$ cat src/rtl/imm_gen_pipe_if.sv
// rtl/imm_gen_pipe_if.sv - instruction-in / immediate-out handshake bundle for imm_gen_pipe
interface imm_gen_pipe_if #(
    parameter int XLEN = 32
);
    logic            in_valid_i;
    logic            in_ready_o;
    logic [31:0]     inst_i;
    logic            out_valid_o;
    logic            out_ready_i;
    logic [XLEN-1:0] data_o;
    logic [2:0]      fmt_o;
    logic            illegal_o;

    modport slave (
        input  in_valid_i, inst_i, out_ready_i,
        output in_ready_o, out_valid_o, data_o, fmt_o, illegal_o
    );

    modport master (
        output in_valid_i, inst_i, out_ready_i,
        input  in_ready_o, out_valid_o, data_o, fmt_o, illegal_o
    );
endinterface

$ cat src/rtl/imm_gen_pipe.sv
// rtl/imm_gen_pipe.sv - registered RV32I/RV64I immediate generator with 2-entry skid buffer
module imm_gen_pipe #(
    parameter int XLEN = 32
) (
    input  logic           clk_i,
    input  logic           rst_i,
    input  logic           flush_i,
    imm_gen_pipe_if.slave  bus
);
    localparam int SHW = (XLEN == 64) ? 6 : 5;

    localparam logic [2:0] FMT_NONE  = 3'd0;
    localparam logic [2:0] FMT_I     = 3'd1;
    localparam logic [2:0] FMT_S     = 3'd2;
    localparam logic [2:0] FMT_B     = 3'd3;
    localparam logic [2:0] FMT_U     = 3'd4;
    localparam logic [2:0] FMT_J     = 3'd5;
    localparam logic [2:0] FMT_SHAMT = 3'd6;

    logic [31:0]        inst;
    logic signed [31:0] imm_i, imm_s, imm_b, imm_u, imm_j;
    logic [XLEN-1:0]    dec_data;
    logic [2:0]         dec_fmt;
    logic               dec_ill;

    assign inst = bus.inst_i;

    // Each format is sign-extended to 32 bits first; the XLEN cast then extends once more for RV64.
    assign imm_i = 32'($signed(inst[31:20]));
    assign imm_s = 32'($signed({inst[31:25], inst[11:7]}));
    assign imm_b = 32'($signed({inst[31], inst[7], inst[30:25], inst[11:8], 1'b0}));
    assign imm_u = $signed({inst[31:12], 12'b0});
    assign imm_j = 32'($signed({inst[31], inst[19:12], inst[20], inst[30:21], 1'b0}));

    always_comb begin
        dec_data = '0;
        dec_fmt  = FMT_NONE;
        dec_ill  = 1'b0;
        case (inst[6:0])
            7'b0000011, 7'b1100111: begin
                dec_fmt  = FMT_I;
                dec_data = XLEN'(imm_i);
            end
            7'b0010011: begin
                if (inst[13:12] == 2'b01) begin
                    dec_fmt = FMT_SHAMT;
                    if (XLEN == 32 && inst[25]) begin
                        dec_ill = 1'b1;
                    end else begin
                        dec_data = XLEN'(inst[20+SHW-1:20]);
                    end
                end else begin
                    dec_fmt  = FMT_I;
                    dec_data = XLEN'(imm_i);
                end
            end
            7'b0100011: begin
                dec_fmt  = FMT_S;
                dec_data = XLEN'(imm_s);
            end
            7'b1100011: begin
                dec_fmt  = FMT_B;
                dec_data = XLEN'(imm_b);
            end
            7'b0110111, 7'b0010111: begin
                dec_fmt  = FMT_U;
                dec_data = XLEN'(imm_u);
            end
            7'b1101111: begin
                dec_fmt  = FMT_J;
                dec_data = XLEN'(imm_j);
            end
            default: dec_ill = 1'b1;
        endcase
    end

    logic            main_valid, skid_valid;
    logic [XLEN-1:0] main_data, skid_data;
    logic [2:0]      main_fmt, skid_fmt;
    logic            main_ill, skid_ill;
    logic            accept, drain;

    // Ready is the registered skid-empty flag, so no combinational path from out_ready_i.
    assign accept = bus.in_valid_i & ~skid_valid;
    assign drain  = main_valid & bus.out_ready_i;

    always_ff @(posedge clk_i or posedge rst_i) begin
        if (rst_i) begin
            main_valid <= 1'b0;
            main_data  <= '0;
            main_fmt   <= FMT_NONE;
            main_ill   <= 1'b0;
            skid_valid <= 1'b0;
            skid_data  <= '0;
            skid_fmt   <= FMT_NONE;
            skid_ill   <= 1'b0;
        end else if (flush_i) begin
            main_valid <= 1'b0;
            skid_valid <= 1'b0;
        end else if (!main_valid || drain) begin
            if (skid_valid) begin
                main_valid <= 1'b1;
                main_data  <= skid_data;
                main_fmt   <= skid_fmt;
                main_ill   <= skid_ill;
                skid_valid <= 1'b0;
            end else if (accept) begin
                main_valid <= 1'b1;
                main_data  <= dec_data;
                main_fmt   <= dec_fmt;
                main_ill   <= dec_ill;
            end else begin
                main_valid <= 1'b0;
            end
        end else if (accept) begin
            skid_valid <= 1'b1;
            skid_data  <= dec_data;
            skid_fmt   <= dec_fmt;
            skid_ill   <= dec_ill;
        end
    end

    assign bus.in_ready_o  = ~skid_valid;
    assign bus.out_valid_o = main_valid;
    assign bus.data_o      = main_data;
    assign bus.fmt_o       = main_fmt;
    assign bus.illegal_o   = main_ill;
endmodule

$ cat src/flat_wrapper.sv
// flat-port wrapper written by rule: the top's interface ports become plain ports
module imm_gen_pipe_flat 
#(
    parameter int XLEN = 32
)
  (clk_i, rst_i, flush_i, bus_in_valid_i, bus_inst_i, bus_out_ready_i, bus_in_ready_o, bus_out_valid_o, bus_data_o, bus_fmt_o, bus_illegal_o);
  imm_gen_pipe_if #(.XLEN(XLEN)) bus_i ();
  input  logic clk_i;
  input  logic rst_i;
  input  logic flush_i;
  input wire logic [$bits(bus_i.in_valid_i)-1:0] bus_in_valid_i;
  input wire logic [$bits(bus_i.inst_i)-1:0] bus_inst_i;
  input wire logic [$bits(bus_i.out_ready_i)-1:0] bus_out_ready_i;
  output wire logic [$bits(bus_i.in_ready_o)-1:0] bus_in_ready_o;
  output wire logic [$bits(bus_i.out_valid_o)-1:0] bus_out_valid_o;
  output wire logic [$bits(bus_i.data_o)-1:0] bus_data_o;
  output wire logic [$bits(bus_i.fmt_o)-1:0] bus_fmt_o;
  output wire logic [$bits(bus_i.illegal_o)-1:0] bus_illegal_o;
  assign bus_i.in_valid_i = bus_in_valid_i;
  assign bus_i.inst_i = bus_inst_i;
  assign bus_i.out_ready_i = bus_out_ready_i;
  assign bus_in_ready_o = bus_i.in_ready_o;
  assign bus_out_valid_o = bus_i.out_valid_o;
  assign bus_data_o = bus_i.data_o;
  assign bus_fmt_o = bus_i.fmt_o;
  assign bus_illegal_o = bus_i.illegal_o;
  imm_gen_pipe #(.XLEN(XLEN)) u_core (.clk_i(clk_i), .rst_i(rst_i), .flush_i(flush_i), .bus(bus_i));
endmodule
$ cat config.mk
export PLATFORM = asap7
export DESIGN_NAME = imm_gen_pipe_flat
export DESIGN_NICKNAME = d
export VERILOG_FILES = /design/src/rtl/imm_gen_pipe_if.sv /design/src/rtl/imm_gen_pipe.sv /design/src/flat_wrapper.sv
export SDC_FILE = /design/constraint.sdc
export NUM_CORES = 1
export LEC_CHECK = 0
export ABC_AREA = 1
export BUFFER_PORTS_ARGS = -buffer_cell BUFx4_ASAP7_75t_R
export CELL_PAD_IN_SITES_DETAIL_PLACEMENT = 0
export CELL_PAD_IN_SITES_GLOBAL_PLACEMENT = 1
export CORE_MARGIN = 0.5
export CORE_UTILIZATION = 48
export CORNER = BC
export CTS_BUF_LIST = BUFx4_ASAP7_75t_R BUFx8_ASAP7_75t_R
export DETAILED_ROUTE_END_ITERATION = 8
export HOLD_SLACK_MARGIN = 2.0
export PLACE_DENSITY_LB_ADDON = 0.08
export RECOVER_POWER = 100
export SYNTH_ARGS = -nofsm -noshare
export SYNTH_HDL_FRONTEND = slang
export SYNTH_SLANG_ARGS = --single-unit
$ cat constraint.sdc
# times in ps, capacitances in fF
create_clock -name clk_i -period 250 [get_ports clk_i]
set_clock_uncertainty 5 [all_clocks]
set_input_delay 25 -clock clk_i [delete_from_list [all_inputs] [get_ports clk_i]]
set_output_delay 25 -clock clk_i [all_outputs]
set_load 10 [all_outputs]
$ cat asap7_excerpts/config.mk
# From asap7/config.mk (excerpt)
# A value set with ?= is a default, which the design's own settings replace.
export DONT_USE_CELLS          = *x1p*_ASAP7* *xp*_ASAP7*
export DONT_USE_CELLS          += SDF* ICG*
export IO_PLACER_H             ?= M4
export IO_PLACER_V             ?= M5
export MIN_ROUTING_LAYER       ?= M2
export MIN_CLK_ROUTING_LAYER   ?= M4
export MAX_ROUTING_LAYER       ?= M7
$ cat asap7_excerpts/tech.lef
# From asap7/lef/asap7_tech_1x_201209.lef (excerpt)
LAYER M1
  TYPE ROUTING ;
  DIRECTION VERTICAL ;
  PITCH 0.036 ;
  WIDTH 0.018 ;
END M1
LAYER M2
  TYPE ROUTING ;
  DIRECTION HORIZONTAL ;
  WIDTH 0.018 ;
  PITCH 0.045 0.036 ;
END M2
LAYER M3
  TYPE ROUTING ;
  DIRECTION VERTICAL ;
  PITCH 0.036 ;
  WIDTH 0.018 ;
END M3
LAYER M4
  TYPE ROUTING ;
  DIRECTION HORIZONTAL ;
  PITCH 0.048 ;
  WIDTH 0.024 ;
END M4
LAYER M5
  TYPE ROUTING ;
  DIRECTION VERTICAL ;
  PITCH 0.048 ;
  WIDTH 0.024 ;
END M5
LAYER M6
  TYPE ROUTING ;
  DIRECTION HORIZONTAL ;
  PITCH 0.064 ;
  WIDTH 0.032 ;
END M6
LAYER M7
  TYPE ROUTING ;
  DIRECTION VERTICAL ;
  PITCH 0.064 ;
  WIDTH 0.032 ;
  TYPE ROUTING ;
  DIRECTION VERTICAL ;
END M7
# From asap7/lef/asap7sc7p5t_28_R_1x_220121a.lef (excerpt)
SITE asap7sc7p5t
  CLASS CORE ;
  SIZE 0.054 BY 0.270 ;
END asap7sc7p5t
$ cat asap7_excerpts/setRC.tcl
# From asap7/setRC.tcl (excerpt)
# Resistance in kohm and capacitance in fF, per um of wire. Final timing uses extracted values instead.
set_layer_rc -layer M2 -resistance 4.62311E-02 -capacitance 1.84542E-01
set_layer_rc -layer M3 -resistance 3.63251E-02 -capacitance 1.53955E-01
set_layer_rc -layer M4 -resistance 2.03083E-02 -capacitance 1.89434E-01
set_layer_rc -layer M5 -resistance 1.93005E-02 -capacitance 1.71593E-01
set_layer_rc -layer M6 -resistance 1.18619E-02 -capacitance 1.76146E-01
set_layer_rc -layer M7 -resistance 1.25311E-02 -capacitance 1.47030E-01
set_wire_rc -signal -resistance 3.23151E-02 -capacitance 1.73323E-01
set_wire_rc -clock -resistance 5.13971E-02 -capacitance 1.44549E-01
$ cat asap7_excerpts/cells.lib
/* An excerpt, not the whole library; the values are those that the flow read. It holds, for a
   selection of cell families, the type with the most total area after synthesis (run 1). Some cells
   of the worst setup path after layout (run 1) are included. Some of that path's arcs have their
   delay table, with only the index points near the path's slews and loads. Units and nominal
   conditions, the same in each file, are given once. Other cells, attributes and tables are
   omitted. */
/* asap7/lib/NLDM/asap7sc7p5t_AO_RVT_FF_nldm_211120.lib.gz */
library (asap7sc7p5t_AO_RVT_FF_nldm_211120) {
  delay_model : table_lookup;
  capacitive_load_unit (1,ff);
  leakage_power_unit : "1pW";
  time_unit : "1ps";
  voltage_unit : "1V";
  nom_temperature : 0;
  nom_voltage : 0.77;
  operating_conditions (PVT_0P77V_0C) {
    process : 1;
    temperature : 0;
    voltage : 0.77;
  }
  cell (AO21x1_ASAP7_75t_R) {
    area : 0.08748;
    leakage_power () {
      value : 82.0151;
    }
    pin (Y) {
      direction : output;
      function : "(A1 * A2) + (B)";
    }
    pin (A1) {
      direction : input;
      capacitance : 0.620008;
    }
    pin (A2) {
      direction : input;
      capacitance : 0.634173;
    }
    pin (B) {
      direction : input;
      capacitance : 0.634463;
    }
  }
}
/* asap7/lib/NLDM/asap7sc7p5t_INVBUF_RVT_FF_nldm_220122.lib.gz */
library (asap7sc7p5t_INVBUF_RVT_FF_nldm_211120) {
  lu_table_template (delay_template_7x7_x1) {
    variable_1 : input_net_transition;
    variable_2 : total_output_net_capacitance;
  }
  cell (BUFx6f_ASAP7_75t_R) {
    area : 0.1458;
    pin (Y) {
      direction : output;
      function : "A";
      timing () {
        related_pin : "A";
        timing_sense : positive_unate;
        timing_type : combinational;
        cell_fall (delay_template_7x7_x1) {
          index_1 ("5, 10, 20");
          index_2 ("46.08, 92.16");
          values ( \
            "30.1405, 48.369", \
            "31.841, 50.0699", \
            "34.9128, 53.1437" \
          );
        }
      }
    }
    pin (A) {
      direction : input;
      capacitance : 1.33316;
    }
  }
  cell (INVx2_ASAP7_75t_R) {
    area : 0.05832;
    pin (Y) {
      direction : output;
      function : "!A";
      timing () {
        related_pin : "A";
        timing_sense : negative_unate;
        timing_type : combinational;
        cell_fall (delay_template_7x7_x1) {
          index_1 ("10, 20");
          index_2 ("1.44, 2.88");
          values ( \
            "5.5889, 7.70026", \
            "7.02784, 9.84565" \
          );
        }
      }
    }
    pin (A) {
      direction : input;
      capacitance : 1.32045;
    }
  }
}
/* asap7/lib/NLDM/asap7sc7p5t_OA_RVT_FF_nldm_211120.lib.gz */
library (asap7sc7p5t_OA_RVT_FF_nldm_211120) {
  lu_table_template (delay_template_7x7_x1) {
    variable_1 : input_net_transition;
    variable_2 : total_output_net_capacitance;
  }
  cell (OAI21x1_ASAP7_75t_R) {
    area : 0.11664;
    leakage_power () {
      value : 91.5746;
    }
    pin (Y) {
      direction : output;
      function : "(!A1 * !A2) + (!B)";
      timing () {
        related_pin : "A2";
        timing_sense : negative_unate;
        timing_type : combinational;
        cell_fall (delay_template_7x7_x1) {
          index_1 ("20, 40");
          index_2 ("1.44, 2.88");
          values ( \
            "10.1542, 13.3661", \
            "12.3779, 16.1787" \
          );
        }
      }
    }
    pin (A1) {
      direction : input;
      capacitance : 1.23921;
    }
    pin (A2) {
      direction : input;
      capacitance : 1.07892;
    }
    pin (B) {
      direction : input;
      capacitance : 1.37889;
    }
  }
}
/* asap7/lib/NLDM/asap7sc7p5t_SIMPLE_RVT_FF_nldm_211120.lib.gz */
library (asap7sc7p5t_SIMPLE_RVT_FF_nldm_250407) {
  lu_table_template (delay_template_7x7) {
    variable_1 : input_net_transition;
    variable_2 : total_output_net_capacitance;
  }
  cell (NAND2x1_ASAP7_75t_R) {
    area : 0.08748;
    cell_leakage_power : 73.0228;
    leakage_power () {
      value : 73.0228;
    }
    pin (Y) {
      direction : output;
      function : "(!A) + (!B)";
    }
    pin (A) {
      direction : input;
      capacitance : 1.07898;
    }
    pin (B) {
      direction : input;
      capacitance : 1.08055;
    }
  }
  cell (NOR2x1_ASAP7_75t_R) {
    area : 0.08748;
    pin (Y) {
      direction : output;
      function : "(!A * !B)";
      timing () {
        related_pin : "B";
        timing_sense : negative_unate;
        timing_type : combinational;
        cell_rise (delay_template_7x7) {
          index_1 ("10, 20");
          index_2 ("0.72, 1.44, 2.88, 5.76");
          values ( \
            "7.35075, 9.4301, 13.2457, 20.7021", \
            "9.11875, 11.9025, 16.3684, 23.8618" \
          );
        }
      }
    }
    pin (A) {
      direction : input;
      capacitance : 1.08944;
    }
    pin (B) {
      direction : input;
      capacitance : 1.10419;
    }
  }
  cell (NOR3x1_ASAP7_75t_R) {
    area : 0.16038;
    cell_leakage_power : 48.4867;
    leakage_power () {
      value : 48.4867;
    }
    pin (Y) {
      direction : output;
      function : "(!A * !B * !C)";
    }
    pin (A) {
      direction : input;
      capacitance : 1.43523;
    }
    pin (B) {
      direction : input;
      capacitance : 1.39649;
    }
    pin (C) {
      direction : input;
      capacitance : 1.3572;
    }
  }
}
/* asap7/lib/NLDM/asap7sc7p5t_SEQ_RVT_FF_nldm_220123.lib */
library (asap7sc7p5t_SEQ_RVT_FF_nldm_220123) {
  cell (DFFASRHQNx1_ASAP7_75t_R) {
    area : 0.37908;
    leakage_power () {
      value : 190.671;
    }
    pin (QN) {
      direction : output;
      function : "IQN";
    }
    pin (CLK) {
      direction : input;
      capacitance : 0.503152;
    }
    pin (D) {
      direction : input;
      capacitance : 0.623429;
    }
    pin (RESETN) {
      direction : input;
      capacitance : 0.802909;
    }
    pin (SETN) {
      direction : input;
      capacitance : 1.16446;
    }
    ff (IQN,IQNN) {
      clear : "!SETN";
      clocked_on : "CLK";
      next_state : "!D";
      preset : "!RESETN";
    }
  }
}
Use of the excerpt's cells after synthesis (run 1)
Instances and area
  DFFASRHQNx1: number 74, area of all instances 28.052 sq um
  OAI21x1: number 136, area of all instances 15.863 sq um
  NAND2x1: number 91, area of all instances 7.961 sq um
  NOR3x1: number 27, area of all instances 4.330 sq um
  AO21x1: number 33, area of all instances 2.887 sq um
  NOR2x1: number 25, area of all instances 2.187 sq um
  BUFx6f: number 4, area of all instances 0.583 sq um
  INVx2: number 1, area of all instances 0.058 sq um
  types not in the excerpt (18): number 146, area of all instances 11.285 sq um
  total: number 537, area of all instances 73.206 sq um

Cell delays on the worst setup path of the routed design (run 1)
Extracted parasitics: loads include the wires, and delays are computed at the effective capacitance, not at the whole load.
Start of the path
  path kind: flip-flop to flip-flop
  launch clock arrival: 46.3 ps
Arcs
  DFFASRHQNx1: pins CLK->QN, transitions rise->fall, input wire delay 0.0 ps, input transition 16.3 ps, load capacitance 2.22 fF, cell delay 47.0 ps, output arrival 93.3 ps
  INVx1: pins A->Y, transitions fall->rise, input wire delay 0.3 ps, input transition 24.0 ps, load capacitance 2.50 fF, cell delay 15.8 ps, output arrival 109.5 ps
  OAI21x1: pins A2->Y, transitions rise->fall, input wire delay 0.1 ps, input transition 20.6 ps, load capacitance 1.87 fF, cell delay 11.2 ps, output arrival 120.7 ps
  NOR2x1: pins B->Y, transitions fall->rise, input wire delay 0.1 ps, input transition 15.5 ps, load capacitance 2.45 fF, cell delay 13.5 ps, output arrival 134.4 ps
  INVx2: pins A->Y, transitions rise->fall, input wire delay 0.5 ps, input transition 19.7 ps, load capacitance 1.37 fF, cell delay 6.8 ps, output arrival 141.6 ps
  BUFx6f: pins A->Y, transitions fall->fall, input wire delay 0.1 ps, input transition 8.0 ps, load capacitance 59.46 fF, cell delay 18.1 ps, output arrival 159.9 ps
  AO21x1: pins B->Y, transitions fall->fall, input wire delay 51.7 ps, input transition 164.0 ps, load capacitance 1.30 fF, cell delay 36.1 ps, output arrival 247.8 ps
  OAI21x1: pins A1->Y, transitions fall->rise, input wire delay 0.1 ps, input transition 12.8 ps, load capacitance 1.00 fF, cell delay 10.6 ps, output arrival 258.4 ps
End of the path
  arrival: 258.6 ps
  data required time: 277.6 ps
  path slack: 19.0 ps

==> summary.txt, run 1 <==
Worst setup path
  • CP Cell Sequence: INVx1, OAI21x1, NOR2x1, INVx2, BUFx6f, AO21x1, OAI21x1
  • CP Class: flip-flop to flip-flop
  • CP max-delay cell: DFFASRHQNx1
  • CP Launch Type: flip-flop
  • Reg-to-reg critical path startpoint: u_core.skid_valid$_DFFE_PP0P_
  • Crit path DAT: about 260 ps
  • FF-to-FF setup slack: between 15 and 20 ps
  • Worst path most repeated cell: OAI21x1
  • CP endpoint kind: flip-flop
  • CP max FO: 56
  • R2R depth: 7
  • R2R Path End: u_core.bus.data_o[2]$_DFFE_PP0P_
  • Top cell family by delay on the critical path: compound AO/OA/AOI/OAI gates
  • Slowest stage delay, CP: between 40 and 50 ps
  • CP Buf/Inv Count: 3
  • Critical Path RT: roughly 280 ps

Yosys
  • Simple-Gate Fraction of Synth Area: a little under a quarter
  • Cells after Synth: about 540
  • Leading area contributor after synthesis: DFFASRHQNx1
  • Post-synthesis xor/xnor area fraction: 0%
  • Distinct cells, synth: 26
  • Top-area cell type share of the netlist area: a little under two fifths
  • Flops & latches, synth: 74
  • Main synth FF type: DFFASRHQNx1
  • Largest family of logic cells by synthesized area: compound AO/OA/AOI/OAI gates
  • Complex-gate fraction of the synthesized area: a little under a third
  • Seq/Total Area, Yosys: 38.3%
  • Synth async-reset ratio: 100%
  • Post-synth top cells: 136 x OAI21x1, 91 x NAND2x1, 74 x DFFASRHQNx1
  • Post-synthesis cell area: ~73 µm²
  • Most numerous cell in the Yosys netlist: OAI21x1
  • Post-synthesis adder-cell area fraction: 0%
  • Post-synthesis area per instance: 0.136 µm²
  • Yosys synthesis warning count: 1
  • Synth top area cells: DFFASRHQNx1 38%, OAI21x1 22%, NAND2x1 11%

Timing
  • Tmin final: ~230 ps
  • Post-route setup slack: between 15 and 20 ps
  • Setup TNS: 0 ps
  • Maximum clock rate: between 4 and 5 GHz
  • Slew headroom: a little under half
  • # setup viols final: 0
  • Crit share post-route: between 90% and 100%
  • Max Slew Vio Count: 0
  • RSZ-0062 raised after global routing: no
  • Worst-margin pin slew: roughly 170 ps
  • Endpoints failing hold: 0

Final layout
  • Filler cells: ~880
  • Share of cells above drive strength 1: between 20% and 30%
  • Ant diodes: 0
  • Final instance area: 86.4 µm²
  • Nets: between 700 and 800
  • Area growth syn-to-layout: 18.0%

Global route
  • Global-route wire length before repair: 2370 µm
  • Total gr overflow: 0
  • Vias in the first global route: 4953
  • Gr usage total: around a tenth
  • Largest net degree at the start of global routing: between 50 and 60

Die
  • Initial Utilization: 49.2%
  • Die X: around 13 µm
  • Full die area: 178 µm²
  • Die Y: 13.3 µm
  • Core area: 149 µm²
  • Placement Rows: 45
  • Total I/O pin count: 75

Clocking
  • Reg clk slew, reported paths: 18 ps
  • Root Buffer: BUFx4
  • PostCTS Resize Cnt: 0
  • Later-pin clock latency in the skew report: between 40 and 50 ps
  • Number of CTS-inserted buffers: 9
  • H-tree depth: 3
  • CTS tree: done
  • Setup Fix Bufs, Post-CTS: 0
  • Clock tree buffer depth: 2
  • Clock sinks: 74

Drt
  • Drt drc: 0
  • M4 wire len: just over 100 µm
  • M2 Wirelength: 543 µm
  • M3 WL: around 700 µm
  • Routed vias/inst: around 6.6
  • Avg WL per Cell: between 1.5 and 2 µm
  • Post-route ant nets: 0
  • Detailed-route wire length: 1410 µm
  • Via count: approximately 5200
  • Initial drt markers: 63
  • DR pass1 iterations: 2

Placed design
  • Dpl ws: 37.5 ps
  • Dpl hpwl: around 1000 µm
  • IO Port Bufs: 74
  • Routability Congestion: 0.538
  • DP Area: between 80 and 90 µm²

Hold path
  • Min-delay src: bus_inst_i[16]
  • Hold depth: 5
  • Hold EP: u_core.skid_data[16]$_DFFE_PP0P_
  • Min-Delay Path Class: primary input to flip-flop

Outcome
  • Status: completed

Power and ir drop
  • Net Sw Frac: between 30 and 40%
  • Pint: roughly 660 µW
  • Seq pwr share: about two fifths
  • Max rail drop VDD: 3610 µV
  • Pleak: approximately 0.045 µW
  • Combinational Power Share: a little under a third
  • Sw power: between 400 and 500 µW
  • Clock power frac: 27.6%
  • Power per Cell Area: roughly 13000 nW/µm²

Run
  • Max-Cap Viols: 0
[registers in the layout (all words and copies together) (netlist names)]
signal,flops
u_core.bus.fmt_o,3
u_core.skid_fmt,3
u_core.bus.out_valid_o,1
u_core.bus.illegal_o,1
u_core.bus.data_o,32
u_core.skid_ill,1
u_core.skid_data,32
u_core.skid_valid,1
[per-stage QoR]
stage | hold slack [ps] | total power (µW) | util (%) | std cells
final | 4.33 | 1090 | 58.0 | 778
after global routing | 2.08 | 1120 | 58.0 | 778
after CTS | 2.73 | 1110 | 58.9 | 778
after detailed placement | 32.6 | 809 | 57.5 | 757
after global placement | 32.2 | 805 | 57.5 | 757
after floorplan | 31.1 | 718 | - | 610
[per-layer routing]
layer  global-route usage (%)  vias to the layer above  share of wire [%]
M5                       3.09                        0                2.9
M4                       2.11                       53                7.3
M2                       24.2                     2908                 39
M6                          0                        0                  0
M1                          -                     1971                  -
M3                       21.0                      240                 51
M7                          0                        -                  0
[cell type report]
type	instances	area, µm²	area share, %
Inverter	66	2.92	3.37
Clock buffer	14	1.50	1.74
Sequential cell	74	28.1	32.5
Timing Repair Buffer	96	8.73	10.1
Tie cell	74	3.24	3.75
Clock inverter	2	0.146	0.169
Multi-Input combinational cell	362	39.2	45.4
Tap cell	90	2.62	3.04
[cell families after synthesis]
group / after synthesis
flops: 74
other cells: 1
simple gates: 164
compound gates: 198
buf+inv: 100
[worst register-to-register path: stages (launching register included)]
cell and delay (ps):
DFFASRHQNx1 47, INVx1 16, OAI21x1 11, NOR2x1 14, INVx2 7, BUFx6f 18
AO21x1 88, OAI21x1 11
[what timing repair did]
item	in CTS	in global routing
endpoints found under the hold margin	19	0
hold buffers	5	0
endpoints found under the setup margin	0	0
[how the worst max path moves through the flow]
stage,startpoint,endpoint,slack (ps),depth (start not counted)
finish,u_core.skid_valid$_DFFE_PP0P_,u_core.bus.data_o[2]$_DFFE_PP0P_,19,7
floorplan,u_core.skid_valid$_DFFE_PP0P_,u_core.bus.data_o[24]$_DFFE_PP0P_,5,8
global route,u_core.bus.out_valid_o$_DFFE_PP0P_,u_core.skid_data[27]$_DFFE_PP0P_,23,5
detailed placement,bus_inst_i[6],u_core.bus.data_o[29]$_DFFE_PP0P_,37,9
CTS,u_core.skid_valid$_DFFE_PP0P_,bus_in_ready_o,49,2
global placement,bus_inst_i[0],u_core.bus.data_o[25]$_DFFE_PP0P_,40,8
[power by group through the flow]
stage	combinational, µW	sequential, µW	clock, µW
finish	341	445	299
global route	354	449	318
global placement	352	453	0
detailed placement	355	455	0
CTS	358	445	304
floorplan	267	451	0
[placed cells by master (no fill, tap or decap)]
cell type    instances
AO21x1              33
OAI22x1              3
BUFx2               46
INVx4                1
DFFASRHQNx1         74
OAI21x1            136
NAND2x2              1
INVx2                3
BUFx3                5
AND3x1               1
NAND2x1             91
TIEHIx1             74
NOR2x1              25
NAND3x1              6
AOI22x1              2
AO31x2               1
BUFx4               50
OA21x2              13
AND2x2               9
AOI21x1             10
INVx1               64
BUFx6f               8
NOR2x2               3
NOR3x1              27
BUFx8                1
AND4x1               1
(Power assumes the default switching activity.)
==> run 2, diff against run 1 <==
CELL_PAD_IN_SITES_DETAIL_PLACEMENT = 1   (was 0)
==> run 2 against run 1 <==
First-iteration DRC count increased by 16%. Wire length increased by 5.5%. Sequential share of layout area about the same. Largest power group unchanged.
==> summary.txt, run 2 (synthesis results as in run 1) <==
Outcome
  • Status: completed

Power and ir drop
  • Sw power: around 420 µW
  • Pint: ~660 µW
  • Seq pwr share: 40.9%
  • Combinational Power Share: between 30% and 40%
  • Total chip power: around 1100 µW
  • Max rail drop VDD: 3300 µV
  • Clock power frac: between 20 and 30%
  • Net Sw Frac: 39.0%
  • Pleak: 0.0445 µW
  • Power per Cell Area: roughly 13000 nW/µm²

Die
  • Die Y: 13.3 µm
  • Die X: roughly 13 µm
  • Placement Rows: 45
  • Full die area: ~180 µm²
  • Core area: approximately 150 µm²
  • Total I/O pin count: between 70 and 80
  • Initial Utilization: 49.2%

Clocking
  • Number of CTS-inserted buffers: 9
  • Clock tree buffer depth: 2
  • Setup Fix Bufs, Post-CTS: 0
  • Later-pin clock latency in the skew report: around 48 ps
  • Clock sinks: 74
  • Reg clk slew, reported paths: about 18 ps
  • Root Buffer: BUFx4
  • H-tree depth: 3
  • CTS tree: done

Final layout
  • Ant diodes: 0
  • Most common cell after layout, fill and taps aside: OAI21x1
  • Register area: around 28 µm²
  • Nets: a little over 700
  • Most frequent cells in the layout: 136 x OAI21x1, 91 x NAND2x1, 74 x DFFASRHQNx1, 74 x TIEHIx1, 64 x INVx1
  • Area growth syn-to-layout: 18.0%
  • Filler cells: 1091
  • Share of cells above drive strength 1: ~20%
  • Area occupied by multi-input gates: about 40 µm²
  • Final instance area: 86.4 µm²

Global route
  • Global-route wire length before repair: about 2500 µm
  • Largest net degree at the start of global routing: 57
  • Gr usage total: 10.8%
  • Vias in the first global route: 5176
  • Total gr overflow: 0

Worst setup path
  • Slowest stage delay, CP: ~47 ps
  • R2R depth: 7
  • Worst Setup SP: u_core.skid_valid$_DFFE_PP0P_
  • Top cell family by delay on the critical path: compound AO/OA/AOI/OAI gates
  • CP Class: flip-flop to flip-flop
  • Worst path most repeated cell: OAI21x1
  • Critical Path RT: between 200 and 300 ps
  • CP Buf/Inv Count: 3
  • Crit path DAT: roughly 260 ps
  • Reg-to-reg critical path startpoint: u_core.skid_valid$_DFFE_PP0P_
  • CP Cell Sequence: INVx1, OAI21x1, NOR2x1, INVx2, BUFx6f, AO21x1, OAI21x1
  • CP max-delay cell: DFFASRHQNx1
  • CP max FO: 56
  • CP Launch Type: flip-flop
  • R2R Path End: u_core.bus.data_o[2]$_DFFE_PP0P_
  • FF-to-FF setup slack: roughly 16 ps
  • CP endpoint kind: flip-flop

Drt
  • M2 Wirelength: about 570 µm
  • Via count: just over 5000
  • Avg WL per Cell: between 1.5 and 2 µm
  • Post-route ant nets: 0
  • Drt drc: 0
  • DR pass1 iterations: 4
  • Detailed-route wire length: ~1500 µm
  • M4 wire len: roughly 93 µm
  • M3 WL: 781 µm
  • Routed vias/inst: about 6.6
  • Initial drt markers: 73

Hold path
  • Hold EP: u_core.skid_data[16]$_DFFE_PP0P_
  • Hold depth: 5
  • Min-delay src: bus_inst_i[16]
  • Min-Delay Path Class: primary input to flip-flop

Placed design
  • IO Port Bufs: 74
  • DP Area: between 80 and 90 µm²
  • Dpl ws: 35.5 ps
  • Dpl hpwl: about 1100 µm
  • Routability Congestion: 0.538

Timing
  • # setup viols final: 0
  • Tmin final: approximately 230 ps
  • Slew headroom: between 40 and 50%
  • Post-route setup slack: around 16 ps
  • Max Slew Vio Count: 0
  • Endpoints failing hold: 0
  • Crit share post-route: ~94%
  • RSZ-0062 raised after global routing: no
  • Maximum clock rate: approximately 4.3 GHz
  • Worst-margin pin slew: 179 ps
  • Setup TNS: 0 ps
  • Worst Hold Slack: approximately 4.0 ps

Run
  • Max-Cap Viols: 0
-- run 2: changes by cell type in the layout (fill, tap and decap cells not counted) --
cell,before,now
BUFx3,5,6
BUFx4,50,49
-- run 2: repair_timing --
action	4_1_cts	5_1_grt
gates resized for setup	0	0
hold buffers	5	0
hold endpoints to repair	19	0
-- run 2: worst max path at each step --
stage | endpoint | slack (ps) | cells after the start
after global routing | u_core.skid_data[28]$_DFFE_PP0P_ | 25 | 5
after floorplan | u_core.bus.data_o[24]$_DFFE_PP0P_ | 5 | 8
after detailed placement | u_core.bus.data_o[24]$_DFFE_PP0P_ | 36 | 8
final | u_core.bus.data_o[2]$_DFFE_PP0P_ | 16 | 7
after CTS | bus_in_ready_o | 50 | 2
after global placement | u_core.bus.data_o[25]$_DFFE_PP0P_ | 40 | 8
-- run 2: area by class of cell --
| class | instances | share of cell area, % |
|---|---|---|
| Multi-Input combinational cell | 362 | 45.4 |
| Clock buffer | 14 | 1.74 |
| Timing Repair Buffer | 96 | 10.1 |
| Tie cell | 74 | 3.75 |
| Inverter | 66 | 3.37 |
| Sequential cell | 74 | 32.5 |
| Clock inverter | 2 | 0.169 |
| Tap cell | 90 | 3.04 |
-- run 2: worst register-to-register path: stages, from the launching register on --
cell and delay (ps):
DFFASRHQNx1 47, INVx1 16, OAI21x1 11, NOR2x1 14
INVx2 7, BUFx6f 17, AO21x1 92, OAI21x1 11
-- run 2: through the flow --
stage	cells	utilization, %
6_report	778	58.0
5_1_grt	778	58.0
3_3_place_gp	757	57.5
3_5_place_dp	757	57.5
2_1_floorplan	610	-
4_1_cts	778	58.9
-- run 2: per-layer routing --
layer	vias to the layer above	part of all wire [%]	GRT usage, %
M5	0	2.5	2.39
M2	2936	38	24.0
M7	-	0	0
M6	0	0	0
M1	1971	-	-
M3	209	53	23.2
M4	48	6.3	2.58
-- run 2: power groups by stage --
stage / clock, µW / combinational [µW] / sequential, µW
global route: 318 / 355 / 449
CTS: 305 / 359 / 446
finish: 301 / 342 / 445
floorplan: 0 / 267 / 451
detailed placement: 0 / 356 / 455
global placement: 0 / 352 / 453
==> run 3, diff against run 2 <==
CORE_MARGIN = 1   (was 0.5)
PLACE_DENSITY = 0.95   (was default)
PLACE_DENSITY_LB_ADDON = default   (was 0.08)
SKIP_CTS_REPAIR_TIMING = 1   (was default)
==> run 3 against run 2 <==
Critical endpoint is now u_core.bus.data_o[19]$_DFFE_PP0P_. Cell area is 0.12% lower. Sequential power about the same. Flip-flop and latch count unchanged. Critical path depth did not move. Combinational power about the same. Largest power group unchanged. Worst setup slack better by 5.5 ps. Clock power barely moved.
==> summary.txt, run 3 (synthesis results as in run 1) <==
Global route
  • Total gr overflow: 0
  • Global-route wire length before repair: 2560 µm
  • Gr usage total: 9.54%
  • Vias in the first global route: approximately 5200
  • Largest net degree at the start of global routing: 55

Clocking
  • Reg clk slew, reported paths: 18 ps
  • H-tree depth: 3
  • Later-pin clock latency in the skew report: roughly 48 ps
  • Clock tree buffer depth: 2
  • Number of CTS-inserted buffers: 9
  • Clock sinks: 74
  • Root Buffer: BUFx4
  • CTS tree: done

Final layout
  • Nets: 722
  • Final core utilization: roughly 58%
  • Most common cell after layout, fill and taps aside: OAI21x1
  • Ant diodes: 0
  • Area growth syn-to-layout: 17.9%
  • Most frequent cells in the layout: 136 x OAI21x1, 91 x NAND2x1, 74 x DFFASRHQNx1, 74 x TIEHIx1, 64 x INVx1
  • Final non-filler cell total: 780
  • Share of cells above drive strength 1: 20.7%

Outcome
  • Status: completed

Timing
  • Slew headroom: a little over two fifths
  • Worst Hold Slack: 3.64 ps
  • Endpoints failing hold: 0
  • Max Slew Vio Count: 0
  • Maximum clock rate: approximately 4.4 GHz
  • Worst-margin pin slew: 183 ps
  • # setup viols final: 0
  • RSZ-0062 raised after global routing: no
  • Tmin final: roughly 230 ps
  • Setup TNS: 0 ps
  • Crit share post-route: between 90 and 100%
  • Post-route setup slack: about 21 ps

Worst setup path
  • Critical Path RT: around 280 ps
  • CP max FO: 15
  • CP Launch Type: flip-flop
  • CP Buf/Inv Count: 3
  • CP Cell Sequence: INVx2, OAI21x1, NOR2x1, INVx1, BUFx2, AO21x1, OAI21x1
  • Worst path most repeated cell: OAI21x1
  • CP Class: flip-flop to flip-flop
  • Crit path DAT: 257 ps
  • CP max-delay cell: DFFASRHQNx1
  • CP endpoint kind: flip-flop
  • Top cell family by delay on the critical path: buffers and inverters
  • Slowest stage delay, CP: about 53 ps

Die
  • Placement Rows: between 40 and 50
  • Full die area: about 210 µm²
  • Initial Utilization: ~49%
  • Core area: approximately 150 µm²
  • Die X: between 10 and 15 µm
  • Die Y: ~14 µm
  • Total I/O pin count: 75

Hold path
  • Min-Delay Path Class: primary input to flip-flop

Drt
  • Initial drt markers: between 100 and 150
  • Detailed-route wire length: 1550 µm
  • Avg WL per Cell: roughly 2.0 µm
  • Via count: ~5200
  • Drt drc: 0
  • DR pass1 iterations: 4
  • Routed vias/inst: about 6.6
  • Post-route ant nets: 0

Placed design
  • Dpl hpwl: between 1000 and 1500 µm
  • Placed instance count: around 760
  • Dpl ws: 31.8 ps
  • Routability Congestion: 0.525
  • IO Port Bufs: 74

Run
  • Max-Cap Viols: 0

Power and ir drop
  • Power per Cell Area: ~13000 nW/µm²
  • Max rail drop VDD: around 3500 µV
  • Pleak: between 0.04 and 0.05 µW
==> run 3: report_power, final <==
part           total, µW  switching (µW)  internal [µW]
clock                302             163            139
combinational        342             227            115
sequential           447            42.7            404
total               1090             433            658
==> run 3: per-stage QoR <==
step / cell area, µm² / power (µW)
after detailed placement: 85.3 / 812
after global routing: 86.3 / 1130
after CTS: 87.0 / 1110
final: 86.3 / 1090
after global placement: 85.3 / 804
after floorplan: 76.4 / 718
==> run 3: tightest hold or removal path, stage by stage <==
cell     delay, ps
BUFx4           15
INVx1            6
OAI22x1          8
OAI21x1          9
OAI21x1          6
==> run 3: metal layers <==
metal	GRT usage, %	vias to the layer above	share of wire [%]	wire length, µm
M1	-	1975	-	-
M2	20.6	2911	37	566
M3	20.4	242	53	824
M4	2.21	55	6.7	104
M5	3.01	0	3.5	54
M6	0	0	0	0
M7	0	-	0	0
==> run 3: area by class of cell <==
class | count | area [µm²]
Tap cell | 90 | 2.62
Clock inverter | 4 | 0.306
Clock buffer | 12 | 1.37
Multi-Input combinational cell | 362 | 39.2
Inverter | 66 | 2.92
Timing Repair Buffer | 98 | 8.59
Sequential cell | 74 | 28.1
Fill cell | 1107 | 63.3
Tie cell | 74 | 3.24
==> run 3: final timing paths <==
path                            slack, ps                                 to  cells after the start                        startpoint
worst max-delay path                   21  u_core.bus.data_o[19]$_DFFE_PP0P_                      7     u_core.skid_valid$_DFFE_PP0P_
worst min-delay path                    4    u_core.skid_data[3]$_DFFE_PP0P_                      5                    bus_inst_i[10]
worst max register to register         21  u_core.bus.data_o[19]$_DFFE_PP0P_                      7     u_core.skid_valid$_DFFE_PP0P_
worst min register to register         33   u_core.skid_data[18]$_DFFE_PP0P_                      1  u_core.skid_data[18]$_DFFE_PP0P_
max in group asynchronous              78   u_core.skid_data[20]$_DFFE_PP0P_                      5                             rst_i
min in group asynchronous              34  u_core.bus.data_o[28]$_DFFE_PP0P_                      4                             rst_i
